`src/rtl/imem_loader.sv`:
```
// imem_loader
//   Writer side of the instruction store. Takes a program image as a
//   valid/ready byte stream (2-byte big-endian word count N, then 4*N bytes,
//   each word big-endian) and writes it one 32-bit word at a time at byte
//   addresses 0, 4, 8, ... The core is held off via cpu_hold while loading.
//
// Ports
//   clk, reset      rising-edge clock, synchronous active-high reset
//   start           one-cycle load request, honoured only while idle
//   in_data/in_valid/in_ready   byte stream handshake
//   mem_we/mem_addr/mem_data    one-cycle word write strobe, byte address, word
//   cpu_hold        high while a load is in progress (same as busy)
//   busy            load in progress
//   done            one-cycle pulse on successful completion
//   err             sticky: header count exceeded capacity; cleared by start/reset
//   words_loaded    words written in the current/last load
module imem_loader #(
  parameter int ADDR_WIDTH = 10,
  parameter int MAX_WORDS  = (2 ** ADDR_WIDTH) / 4
) (
  input  logic                  clk,
  input  logic                  reset,
  input  logic                  start,
  input  logic [7:0]            in_data,
  input  logic                  in_valid,
  output logic                  in_ready,
  output logic                  mem_we,
  output logic [ADDR_WIDTH-1:0] mem_addr,
  output logic [31:0]           mem_data,
  output logic                  cpu_hold,
  output logic                  busy,
  output logic                  done,
  output logic                  err,
  output logic [ADDR_WIDTH-2:0] words_loaded
);

  typedef enum logic [2:0] {
    IDLE   = 3'd0,
    HDR_HI = 3'd1,
    HDR_LO = 3'd2,
    DATA   = 3'd3,
    WRITE  = 3'd4,
    DONE   = 3'd5,
    ERROR  = 3'd6
  } state_t;

  state_t      state;
  state_t      state_nx;

  logic        xfer;
  logic [7:0]  n_hi;
  logic [15:0] n_cnt;
  logic [15:0] n_full;
  logic [23:0] word_acc;
  logic [1:0]  byte_idx;
  logic        last_word;

  assign xfer     = in_valid && in_ready;
  assign n_full   = {n_hi, in_data};
  assign cpu_hold = busy;

  // Compare on the full 16-bit count so oversized headers cannot alias.
  assign last_word = (16'(words_loaded) + 16'd1) == n_cnt;

  // Next state and the purely state-decoded outputs.
  always_comb begin
    state_nx = state;
    in_ready = 1'b0;
    mem_we   = 1'b0;
    done     = 1'b0;
    case (state)
      IDLE: begin
        if (start) state_nx = HDR_HI;
      end
      HDR_HI: begin
        in_ready = 1'b1;
        if (in_valid) state_nx = HDR_LO;
      end
      HDR_LO: begin
        in_ready = 1'b1;
        if (in_valid) begin
          if (n_full == 16'd0)                   state_nx = DONE;
          else if (n_full > 16'(MAX_WORDS))      state_nx = ERROR;
          else                                   state_nx = DATA;
        end
      end
      DATA: begin
        in_ready = 1'b1;
        if (in_valid && (byte_idx == 2'd3)) state_nx = WRITE;
      end
      WRITE: begin
        mem_we   = 1'b1;
        state_nx = last_word ? DONE : DATA;
      end
      DONE: begin
        done     = 1'b1;
        state_nx = IDLE;
      end
      ERROR: begin
        state_nx = IDLE;
      end
      default: state_nx = IDLE;
    endcase
  end

  // Control state and the registered outputs that must come up at zero.
  always_ff @(posedge clk) begin
    if (reset) begin
      state        <= IDLE;
      busy         <= 1'b0;
      err          <= 1'b0;
      words_loaded <= '0;
      byte_idx     <= 2'd0;
      mem_addr     <= '0;
      mem_data     <= 32'd0;
    end else begin
      state <= state_nx;
      case (state)
        IDLE: begin
          if (start) begin
            err          <= 1'b0;
            words_loaded <= '0;
            busy         <= 1'b1;
          end
        end
        HDR_LO: begin
          if (xfer) byte_idx <= 2'd0;
        end
        DATA: begin
          if (xfer) begin
            byte_idx <= byte_idx + 2'd1;
            // Output registers load on the 4th byte so the write cycle sees
            // a stable word while word_acc is free to collect the next one.
            if (byte_idx == 2'd3) begin
              mem_data <= {word_acc, in_data};
              mem_addr <= {words_loaded[ADDR_WIDTH-3:0], 2'b00};
            end
          end
        end
        WRITE: begin
          words_loaded <= words_loaded + 1'b1;
        end
        DONE: begin
          busy <= 1'b0;
        end
        ERROR: begin
          err  <= 1'b1;
          busy <= 1'b0;
        end
        default: ;
      endcase
    end
  end

  // Header and word assembly registers; contents are don't-care until loaded.
  always_ff @(posedge clk) begin
    if (xfer && (state == HDR_HI)) n_hi  <= in_data;
    if (xfer && (state == HDR_LO)) n_cnt <= n_full;
    if (xfer && (state == DATA))   word_acc <= {word_acc[15:0], in_data};
  end

endmodule

```
`config.mk`:
```
export PLATFORM = asap7
export DESIGN_NAME = imem_loader
export DESIGN_NICKNAME = d
export VERILOG_FILES = /design/src/rtl/imem_loader.sv
export SDC_FILE = /design/constraint.sdc
export NUM_CORES = 1
export LEC_CHECK = 0
export BUFFER_PORTS_ARGS = -buffer_cell BUFx2_ASAP7_75t_R
export CAP_MARGIN = 20
export CORE_MARGIN = 2
export CORE_UTILIZATION = 25
export CORNER = TC
export DETAILED_ROUTE_END_ITERATION = 12
export PLACE_DENSITY = 0.44
export SETUP_SLACK_MARGIN = 15.0
export SLEW_MARGIN = 20
export SYNTH_ARGS = -nofsm -noshare
export SYNTH_HDL_FRONTEND = slang
export SYNTH_SLANG_ARGS = --single-unit
```
`constraint.sdc`:
```
# times in ps, capacitances in fF
create_clock -name clk -period 814 [get_ports clk]
set_clock_uncertainty 5 [all_clocks]
set_input_delay 40.7 -clock clk [delete_from_list [all_inputs] [get_ports clk]]
set_output_delay 40.7 -clock clk [all_outputs]
set_load 1 [all_outputs]
```
==> results of run 1 <==
[cells by family after synthesis]
family | after synthesis | share of synthesized area, %
flops | 104 | 46.2
buf+inv | 101 | 8.59
compound gates | 123 | 20.6
xor+xnor | 14 | 3.46
other cells | 1 | 0.0666
simple gates | 153 | 21.0
[through the flow]
step	instance area (µm²)	hold slack, ps	instances
after floorplan	65.7	43.9	497
after global placement	71.3	47.2	646
after detailed placement	71.3	47.5	646
after CTS	74.5	4.47	671
after global routing	74.5	4.61	671
final	74.5	7.48	671
[sequential cells by signal, summed over array words and instances (netlist names)]
name,cells
err,1
state,3
words_loaded,9
mem_addr,8
busy,1
byte_idx,2
n_hi,8
word_acc,24
n_cnt,16
mem_data,32
[layout make-up]
type	instances	share of cell area [%]
Clock buffer	10	1.82
Clock inverter	6	1.57
Inverter	64	3.76
Multi-Input combinational cell	290	39.8
Sequential cell	104	40.7
Tap cell	118	4.62
Tie cell	2	0.117
Timing Repair Buffer	77	7.58
[per-layer routing]
layer | share of wire [%] | routed length [µm] | vias up | global-route usage [%]
M3 | 43 | 606 | 154 | 7.43
M7 | 0 | 0 | - | 0
M1 | - | - | 1754 | -
M5 | 2.9 | 41 | 0 | 1.20
M6 | 0 | 0 | 0 | 0
M2 | 48 | 682 | 2305 | 10.2
M4 | 6.6 | 94 | 32 | 1.71
[worst paths after layout]
| path | end | cells past startpoint |
|---|---|---|
| min reg2reg | n_cnt[14] | 1 |
| max | mem_addr[8] | 5 |
| max reg2reg | mem_addr[8] | 5 |
| min | words_loaded[1] | 3 |
[critical path: cells and delay by family (launching register included)]
family          cells  cell delay (ps)
compound gates      1               55
buf+inv             2              119
flops               1               87
simple gates        2              201
[synthesized netlist by cell type, drive strengths merged]
master,instances
BUF,37
AO21,30
OAI22,2
AOI211,1
AND2,10
NAND3,2
AOI21,26
AO221,1
XNOR2,8
OAI21,4
OR4,8
XOR2,6
OA21,6
DFFHQN,104
TIELO,1
OA22,1
OR5,3
AND3,33
OR2,12
OA211,49
NAND2,44
NOR2,25
AND4,6
INV,64
OR3,10
AO32,3
[power by group through the flow]
stage               clock [mW]  combinational [mW]  sequential [mW]
floorplan                    0               0.107            0.240
global placement             0               0.107            0.250
detailed placement           0               0.108            0.251
CTS                      0.101               0.109            0.243
global route             0.105               0.115            0.246
finish                  0.0987               0.109            0.242
[what timing repair did]
| action | 4_1_cts | 5_1_grt |
|---|---|---|
| endpoints found under the hold margin | 27 | 0 |
| setup buffers | 0 | 0 |
| setup endpoints to repair | 0 | 0 |
| hold buffers | 9 | 0 |
==> results.toml, run 1 <==
[detailed_routing]
dr.pass1.iters = 3
via_per_inst = 6.33
drc = 0
routed-via-count = 4245
wire_per_inst_um = 2.12
drtIter0Drc = 173
ant_nets = 0
drt_wl_total_mm = 1.42

[finish]
regArea_um2 = 30.3
area_growth_pct = 13.4
finish.utilization_pct = 29.0
final_common_cell = "DFFHQNx1"
final_cell_mix = "DFFHQNx1 (104), BUFx2 (75), INVx1 (64), OA211x2 (49), NAND2x1 (44)"
nets = 560
multi_input_area_um2 = 29.7
diodes = 0
drive_gt1_share_pct = 33.1
fillerInstances = 1176

[global_route]
grt_pass1_vias = 3841
grt.total_usage_pct = 4.19
grt_max_degree = 65
grt_pass1_wl_mm = 2.16
grt_overflow_total = 0

[sta]
finalHoldViolCount = 0
drv_slew = 0
setup_ws_ps = 294
period_share_pct = 63.9
fin_tns_setup_ps = 0
slew_headroom_pct = 26.4
setup_viol_count_final = 0
clock.fmax_mhz = 1920
tightest_slew_ps = 235
rsz0062_at_grt = "false"
layout_min_cycle_time_ps = 520

[power]
power.share.switching_pct = 32.6
p_comb_share_pct = 24.1
ir_drop_mv = 1.70
p_switching_mw = 0.146
powerDensity_nw_per_um2 = 6040
clkPwrFrac_pct = 21.9
internal_power_mw = 0.303
p_total_mw = 0.450
power_leakage_nw = 67.9
p_seq_share_pct = 53.9

[cts]
cts_made_buffers = 9
cts_tree = "done"
cts_root_buf = "BUFx4"
htree_levels = 3
clkSinkCount = 104
cts_resized = 0
cts_buffer_depth = 2
cts.reportedPaths.clkPinSlew_ps = 35
insertion_delay_ps = 69

[critical_path]
cp-end-kind = "flip-flop"
slowest_delay_ps = 126
path_class = "reg -> reg"
r2r-start = "state[1]"
worstPathArrival_ps = 571
cp_max_fo = 64
required_ps = 864
slowest_stage = "AND3x1"
crit_path_frequent_cell = "AND3x1"
crit_chain = "INVx1 -> AND3x1 -> AND3x1 -> BUFx3 -> OA211x2"
cp-start-kind = "flip-flop"
r2r_setup_slack_ps = 294
startpoint = "state[1]"

[synth]
netlist_top_cells_area = "DFFHQNx1 (46%), OA211x2 (8.7%), NAND2x1 (5.9%)"
synth_seq_area_share_pct = 46.2
synth_cells = 496
synth_cell_types = 28
yosysWarnings = 1
synth_top_area_cell = "DFFHQNx1"
synth.avg_cell_area_um2 = 0.132
ys_seq_elements = 104
synthesis.area_um2 = 65.7
synth_top_area_share_pct = 46.2

[place]
post-place-ws_ps = 307
routabilityCongestion = 0.515
io_buffer_count = 66
hpwl_mm = 1.04

[worst_hold_path]
min_from = "reset"
hp-class = "in -> reg"

[floorplan]
die_area_um2 = 408
rows = 59
io_pins = 69
initial_core_util_pct = 25.5
die_y_um = 20.2
die_x_um = 20.2
core_um2 = 257

[status]
status = "finished, final reports clean"

[run]
cap_violations = 0
Power figures use the tool's default switching activity.
==> inputs of run 2 (changes only) <==
--- a/config.mk
+++ b/config.mk
@@ -5,6 +5,7 @@
 export SDC_FILE = /design/constraint.sdc
 export NUM_CORES = 1
 export LEC_CHECK = 0
+export ABC_AREA = 1
 export BUFFER_PORTS_ARGS = -buffer_cell BUFx2_ASAP7_75t_R
 export CAP_MARGIN = 20
 export CORE_MARGIN = 2
==> constraint.sdc (replaced) <==
# times in ps, capacitances in fF
create_clock -name clk -period 500 [get_ports clk]
set_clock_uncertainty 5 [all_clocks]
set_input_delay 25 -clock clk [delete_from_list [all_inputs] [get_ports clk]]
set_output_delay 25 -clock clk [all_outputs]
set_load 1 [all_outputs]
==> results.toml, run 2 <==
[status]
status = "finished, final reports clean"

[cts]
cts_tree = "done"
cts_hold_buf = 22
cts_resized = 0
cts_buffer_depth = 2
cts.reportedPaths.clkPinSlew_ps = 32
clkSinkCount = 104
cts_root_buf = "BUFx4"
cts_made_buffers = 9
insertion_delay_ps = 69
cts_setup_buffers = 0
htree_levels = 3

[synth]
synthesis.area_um2 = 69.3
synth_cell_types = 29
netlist_top_cells_area = "DFFHQNx1 (44%), NAND2x1 (9.3%), OA211x2 (6.9%)"
synth_cells = 556
netlist_top_cells_count = "DFFHQNx1 (104), INVx1 (96), NAND2x1 (74)"
synth_top_area_cell = "DFFHQNx1"
ys_seq_elements = 104
synth_most_common_cell = "DFFHQNx1"
async_reset_ff_share_pct = 0
synth_ff_type = "DFFHQNx1"
synth_seq_area_share_pct = 43.8
yosysWarnings = 1
synth.avg_cell_area_um2 = 0.125
synth_top_area_share_pct = 43.8

[run]
cap_violations = 0

[floorplan]
core_um2 = 273
io_pins = 69
die_y_um = 20.6
die_area_um2 = 426
initial_core_util_pct = 25.4
die_x_um = 20.6
rows = 61

[sta]
fin_tns_setup_ps = 0
slew_headroom_pct = 45.7
period_share_pct = 71.0
tightest_slew_ps = 174
layout_min_cycle_time_ps = 355
setup_viol_count_final = 0
clock.fmax_mhz = 2820
drv_slew = 0
finalHoldViolCount = 0
rsz0062_at_grt = "false"

[global_route]
grt.total_usage_pct = 4.17
grt_pass1_vias = 4283
grt_pass1_wl_mm = 2.30
grt_overflow_total = 0
grt_max_degree = 81

[critical_path]
startpoint = "state[1]"
r2r_end = "mem_addr[9]"
cp_max_fo = 80
cp-end-kind = "flip-flop"
worstPathArrival_ps = 406
crit_chain = "INVx1 -> NAND2x1 -> NOR2x2 -> INVx1 -> OR3x1 -> BUFx6f -> NAND2x1 -> OA211x2"
slowest_delay_ps = 74
path_class = "reg -> reg"
critical_path.endpoint = "mem_addr[9]"
required_ps = 551
cp-start-kind = "flip-flop"
slowest_stage = "DFFHQNx1"
r2r_setup_slack_ps = 145
reg2regPathDepth = 8
r2r-start = "state[1]"

[finish]
multi_input_area_um2 = 31.6
drive_gt1_share_pct = 30.1
final_common_cell = "DFFHQNx1"
regArea_um2 = 30.3
diodes = 0
largestRegisters = "mem_data: 32 flops, word_acc: 24 flops, n_cnt: 16 flops"
fillerInstances = 1266
largest_reg_flops = 32
area_growth_pct = 14.6
fin_area_um2 = 79.4
final_cell_mix = "DFFHQNx1 (104), INVx1 (96), BUFx2 (91), NAND2x1 (74), AO21x1 (50)"
registers.top_by_ff_count = "mem_data"
nets = 642

[power]
power.share.switching_pct = 34.7
internal_power_mw = 0.518
p_seq_share_pct = 48.5
ir_drop_mv = 2.63
powerDensity_nw_per_um2 = 9990
p_switching_mw = 0.275
p_comb_share_pct = 31.3
clkPwrFrac_pct = 20.2
power_leakage_nw = 71.5

[place]
hpwl_mm = 1.05
dpl_cell_area_um2 = 75.3
io_buffer_count = 66
routabilityCongestion = 0.526

[detailed_routing]
drtIter0Drc = 120
via_per_inst = 6.10
drt_wl_total_mm = 1.48
wl_m4_um = 93
route.layer.m2.wl_um = 686
drc = 0
wire_per_inst_um = 1.96
dr.pass1.iters = 4
wl_m3_um = 669
ant_nets = 0
routed-via-count = 4618

[worst_hold_path]
hp-class = "in -> reg"
-- run 2: cell count changes in the layout (fill, tap and decap cells not counted), sizes merged, moves of 7 or more --
| cell | previous run | this run |
|---|---|---|
| INV | 68 | 104 |
| NAND2 | 44 | 75 |
| AO21 | 30 | 50 |
| BUF | 87 | 106 |
| AOI21 | 26 | 8 |
| OAI21 | 4 | 16 |
| NOR2 | 25 | 36 |
| OR2 | 12 | 2 |
| OA211 | 49 | 41 |
| OA21 | 6 | 13 |
-- run 2: kinds of logic after synthesis --
| kind of cell | count (synthesis) | synth area share [%] |
|---|---|---|
| AOI/OAI and AO/OA | 133 | 20.0 |
| xor gates and xnor gates | 8 | 1.89 |
| buffers and inverters | 133 | 10.5 |
| DFF | 104 | 43.8 |
| other | 1 | 0.0631 |
| and+or+nand+nor | 177 | 23.7 |
-- run 2: critical path: cells and delay by family, from the launching register on --
kind | cells | cell delay (ps)
AOI/OAI and AO/OA | 1 | 31
DFF | 1 | 74
buffers and inverters | 3 | 76
and+or+nand+nor | 4 | 115
-- run 2: final cells by class --
| cell class | count | share of cell area, % |
|---|---|---|
| inverter | 100 | 5.58 |
| multi-input combinational | 318 | 39.8 |
| tie | 2 | 0.110 |
| timing repair buffer | 95 | 8.87 |
| clock buffer | 11 | 1.85 |
| tap | 122 | 4.48 |
| clock inverter | 5 | 1.07 |
| sequential | 104 | 38.2 |
-- run 2: per-layer routing --
| layer | part of all wire, % | vias to the layer above | track usage [%] |
|---|---|---|---|
| M4 | 6.3 | 34 | 1.60 |
| M7 | 0 | - | 0 |
| M1 | - | 1919 | - |
| M2 | 46 | 2505 | 9.94 |
| M3 | 45 | 160 | 7.77 |
| M6 | 0 | 0 | 0 |
| M5 | 2.2 | 0 | 1.11 |
-- run 2: stage by stage --
stage | hold WS [ps] | power (mW) | std cells | worst slack [ps] | util (%)
2_1_floorplan | 14.7 | 0.614 | 557 | 214 | -
3_3_place_gp | 40.5 | 0.642 | 716 | 154 | 27.6
3_5_place_dp | 41.4 | 0.643 | 716 | 157 | 27.6
4_1_cts | 0.595 | 0.799 | 754 | 159 | 29.0
5_1_grt | 0.546 | 0.823 | 757 | 140 | 29.1
6_report | 5.67 | 0.793 | 757 | 145 | 29.1
-- run 2: worst min-delay path by stage --
| stage | startpoint | end | slack, ps | depth (start not counted) |
|---|---|---|---|---|
| 2_1_floorplan | reset | busy | 15 | 1 |
| 3_3_place_gp | reset | busy | 41 | 2 |
| 3_5_place_dp | reset | busy | 41 | 2 |
| 4_1_cts | in_data[3] | mem_data[3] | 0.6 | 3 |
| 5_1_grt | in_data[0] | mem_data[0] | 0.5 | 3 |
| 6_report | in_data[1] | mem_data[1] | 6 | 3 |
-- run 2: power by group through the flow --
| stage | Clock, mW | Sequential, mW | Combinational (mW) |
|---|---|---|---|
| 6_report | 0.160 | 0.385 | 0.248 |
| 3_5_place_dp | 0 | 0.397 | 0.245 |
| 2_1_floorplan | 0 | 0.388 | 0.227 |
| 5_1_grt | 0.170 | 0.389 | 0.264 |
| 4_1_cts | 0.163 | 0.385 | 0.250 |
| 3_3_place_gp | 0 | 0.397 | 0.245 |
==> inputs of run 3 (changes only) <==
--- a/config.mk
+++ b/config.mk
@@ -12,7 +12,7 @@
 export CORE_UTILIZATION = 25
 export CORNER = TC
 export DETAILED_ROUTE_END_ITERATION = 12
-export PLACE_DENSITY = 0.44
+export PLACE_DENSITY = 0.45
 export SETUP_SLACK_MARGIN = 15.0
 export SLEW_MARGIN = 20
 export SYNTH_ARGS = -nofsm -noshare
==> constraint.sdc (replaced) <==
# times in ps, capacitances in fF
create_clock -name clk -period 295 [get_ports clk]
set_clock_uncertainty 5 [all_clocks]
set_input_delay 14.75 -clock clk [delete_from_list [all_inputs] [get_ports clk]]
set_output_delay 14.75 -clock clk [all_outputs]
set_load 1 [all_outputs]
==> results.toml, run 3 (same netlist as run 2, synthesis figures left out) <==
[critical_path]
cp-start-kind = "flip-flop"
slowest_delay_ps = 66
r2r-start = "words_loaded[3]"
crit_family = "simple AND/OR/NAND/NOR gates"
path_buf_inv = 0
r2r_setup_slack_ps = 20
crit_chain = "NOR2x1 -> NAND2x2 -> OR2x2 -> NAND2x1 -> XOR2x2 -> NOR2x1 -> NAND3x1 -> OAI21x1 -> AOI21x1"
reg2regPathDepth = 9
path_class = "reg -> reg"
cp-end-kind = "flip-flop"
crit_path_frequent_cell = "NOR2x1"
r2r_end = "state[1]"
worstPathArrival_ps = 325
cp_max_fo = 7
slowest_stage = "DFFHQNx1"
required_ps = 345

[detailed_routing]
drc = 0
drtIter0Drc = 114
ant_nets = 0
via_per_inst = 6.10
routed-via-count = 4779
wire_per_inst_um = 2.04
dr.pass1.iters = 3
drt_wl_total_mm = 1.60

[cts]
cts_buffer_depth = 2
cts.reportedPaths.clkPinSlew_ps = 33
htree_levels = 3
cts_root_buf = "BUFx4"
clkSinkCount = 104
cts_made_buffers = 9
insertion_delay_ps = 69
cts_tree = "done"

[power]
internal_power_mw = 0.923
p_comb_share_pct = 34.2
ir_drop_mv = 3.72
p_switching_mw = 0.471
power_leakage_nw = 78.0
p_total_mw = 1.39
p_seq_share_pct = 46.4
clkPwrFrac_pct = 19.4
power.share.switching_pct = 33.8
powerDensity_nw_per_um2 = 17000

[place]
hpwl_mm = 1.11
io_buffer_count = 66
routabilityCongestion = 0.524

[run]
cap_violations = 0

[sta]
fin_tns_setup_ps = 0
tightest_slew_ps = 85.6
finalHoldViolCount = 0
rsz0062_at_grt = "true"
setup_viol_count_final = 0
period_share_pct = 93.3
slew_headroom_pct = 73.2
layout_min_cycle_time_ps = 275
drv_slew = 0
clock.fmax_mhz = 3630

[finish]
final_common_cell = "DFFHQNx1"
area_growth_pct = 18.6
drive_gt1_share_pct = 33.8
largest_reg_flops = 32
final_cell_mix = "DFFHQNx1 (104), INVx1 (94), BUFx2 (92), NAND2x1 (71), AO21x1 (50)"
largestRegisters = "mem_data: 32 flops, word_acc: 24 flops, n_cnt: 16 flops"
diodes = 0
nets = 669
registers.top_by_ff_count = "mem_data"

[global_route]
grt_pass1_vias = 4459
grt_pass1_wl_mm = 2.44
grt_max_degree = 51
grt.total_usage_pct = 4.45
grt_overflow_total = 0

[worst_hold_path]
hold_end = "n_cnt[0]"
hold_depth = 4
hp-class = "in -> reg"
min_from = "in_data[0]"

[status]
status = "finished, final reports clean"

[floorplan]
die_y_um = 20.6
initial_core_util_pct = 25.4
io_pins = 69
core_um2 = 273
rows = 61
die_x_um = 20.6
die_area_um2 = 426
run 3: cell count changes in the layout (fill, tap and decap cells not counted), sizes merged:
| cell | delta |
|---|---|
| BUF | +29 |
| CKINVDC | -1 |
| INV | -1 |
run 3: per-layer routing:
layer | up-vias | global-route usage (%) | routed length [µm]
M2 | 2572 | 11.1 | 769
M5 | 0 | 1.72 | 59
M1 | 1974 | - | -
M6 | 0 | 0 | 0
M7 | - | 0 | 0
M4 | 43 | 1.24 | 96
M3 | 190 | 7.79 | 672
run 3: worst min-delay path, delay by kind of cell:
family | cells | cell delay (ps)
buffers and inverters | 3 | 58
AOI/OAI and AO/OA | 1 | 24
run 3: worst max path at each step:
stage                     from      endpoint  slack [ps]  cells past startpoint
5_1_grt               state[1]  mem_data[18]           9                      8
6_report       words_loaded[3]      state[1]          20                      9
4_1_cts               state[0]          done          15                      4
2_1_floorplan  words_loaded[0]      state[1]          19                     10
3_5_place_dp   words_loaded[1]      state[1]           9                      9
3_3_place_gp   words_loaded[1]      state[1]          11                      9
run 3: power by group through the flow:
stage	Combinational, mW	Sequential [mW]	Clock [mW]
finish	0.476	0.647	0.271
CTS	0.461	0.648	0.276
global route	0.507	0.653	0.288
detailed placement	0.446	0.667	0
global placement	0.446	0.667	0
floorplan	0.386	0.658	0
run 3: area by class of cell:
| class | instances | area, µm² |
|---|---|---|
| fill | 1309 | 191 |
| multi-input combinational | 318 | 31.8 |
| sequential | 104 | 30.3 |
| timing repair buffer | 122 | 9.84 |
| inverter | 100 | 4.46 |
| tap | 122 | 3.56 |
| clock buffer | 13 | 1.75 |
| clock inverter | 3 | 0.350 |
| tie | 2 | 0.0875 |
run 3: what timing repair did:
item                                   4_1_cts  5_1_grt
setup buffers                                2        9
hold buffers                                25        0
endpoints found under the hold margin       35        0
cloned                                       0        1
gates resized for setup                      1        6
setup endpoints to repair                    3       25
pin swaps                                    1        7
run 3: metrics by stage:
stage               cells  cell area, µm²  setup slack, ps  hold slack [ps]  util, %
detailed placement    731            76.9             8.68             36.1     28.2
global placement      731            76.9             10.8             35.8     28.2
global route          784            82.2             9.45            0.322     30.1
finish                784            82.2             19.8             5.13     30.1
floorplan             557            69.4             18.7             4.46        -
CTS                   774            81.0             15.5            0.944     29.7
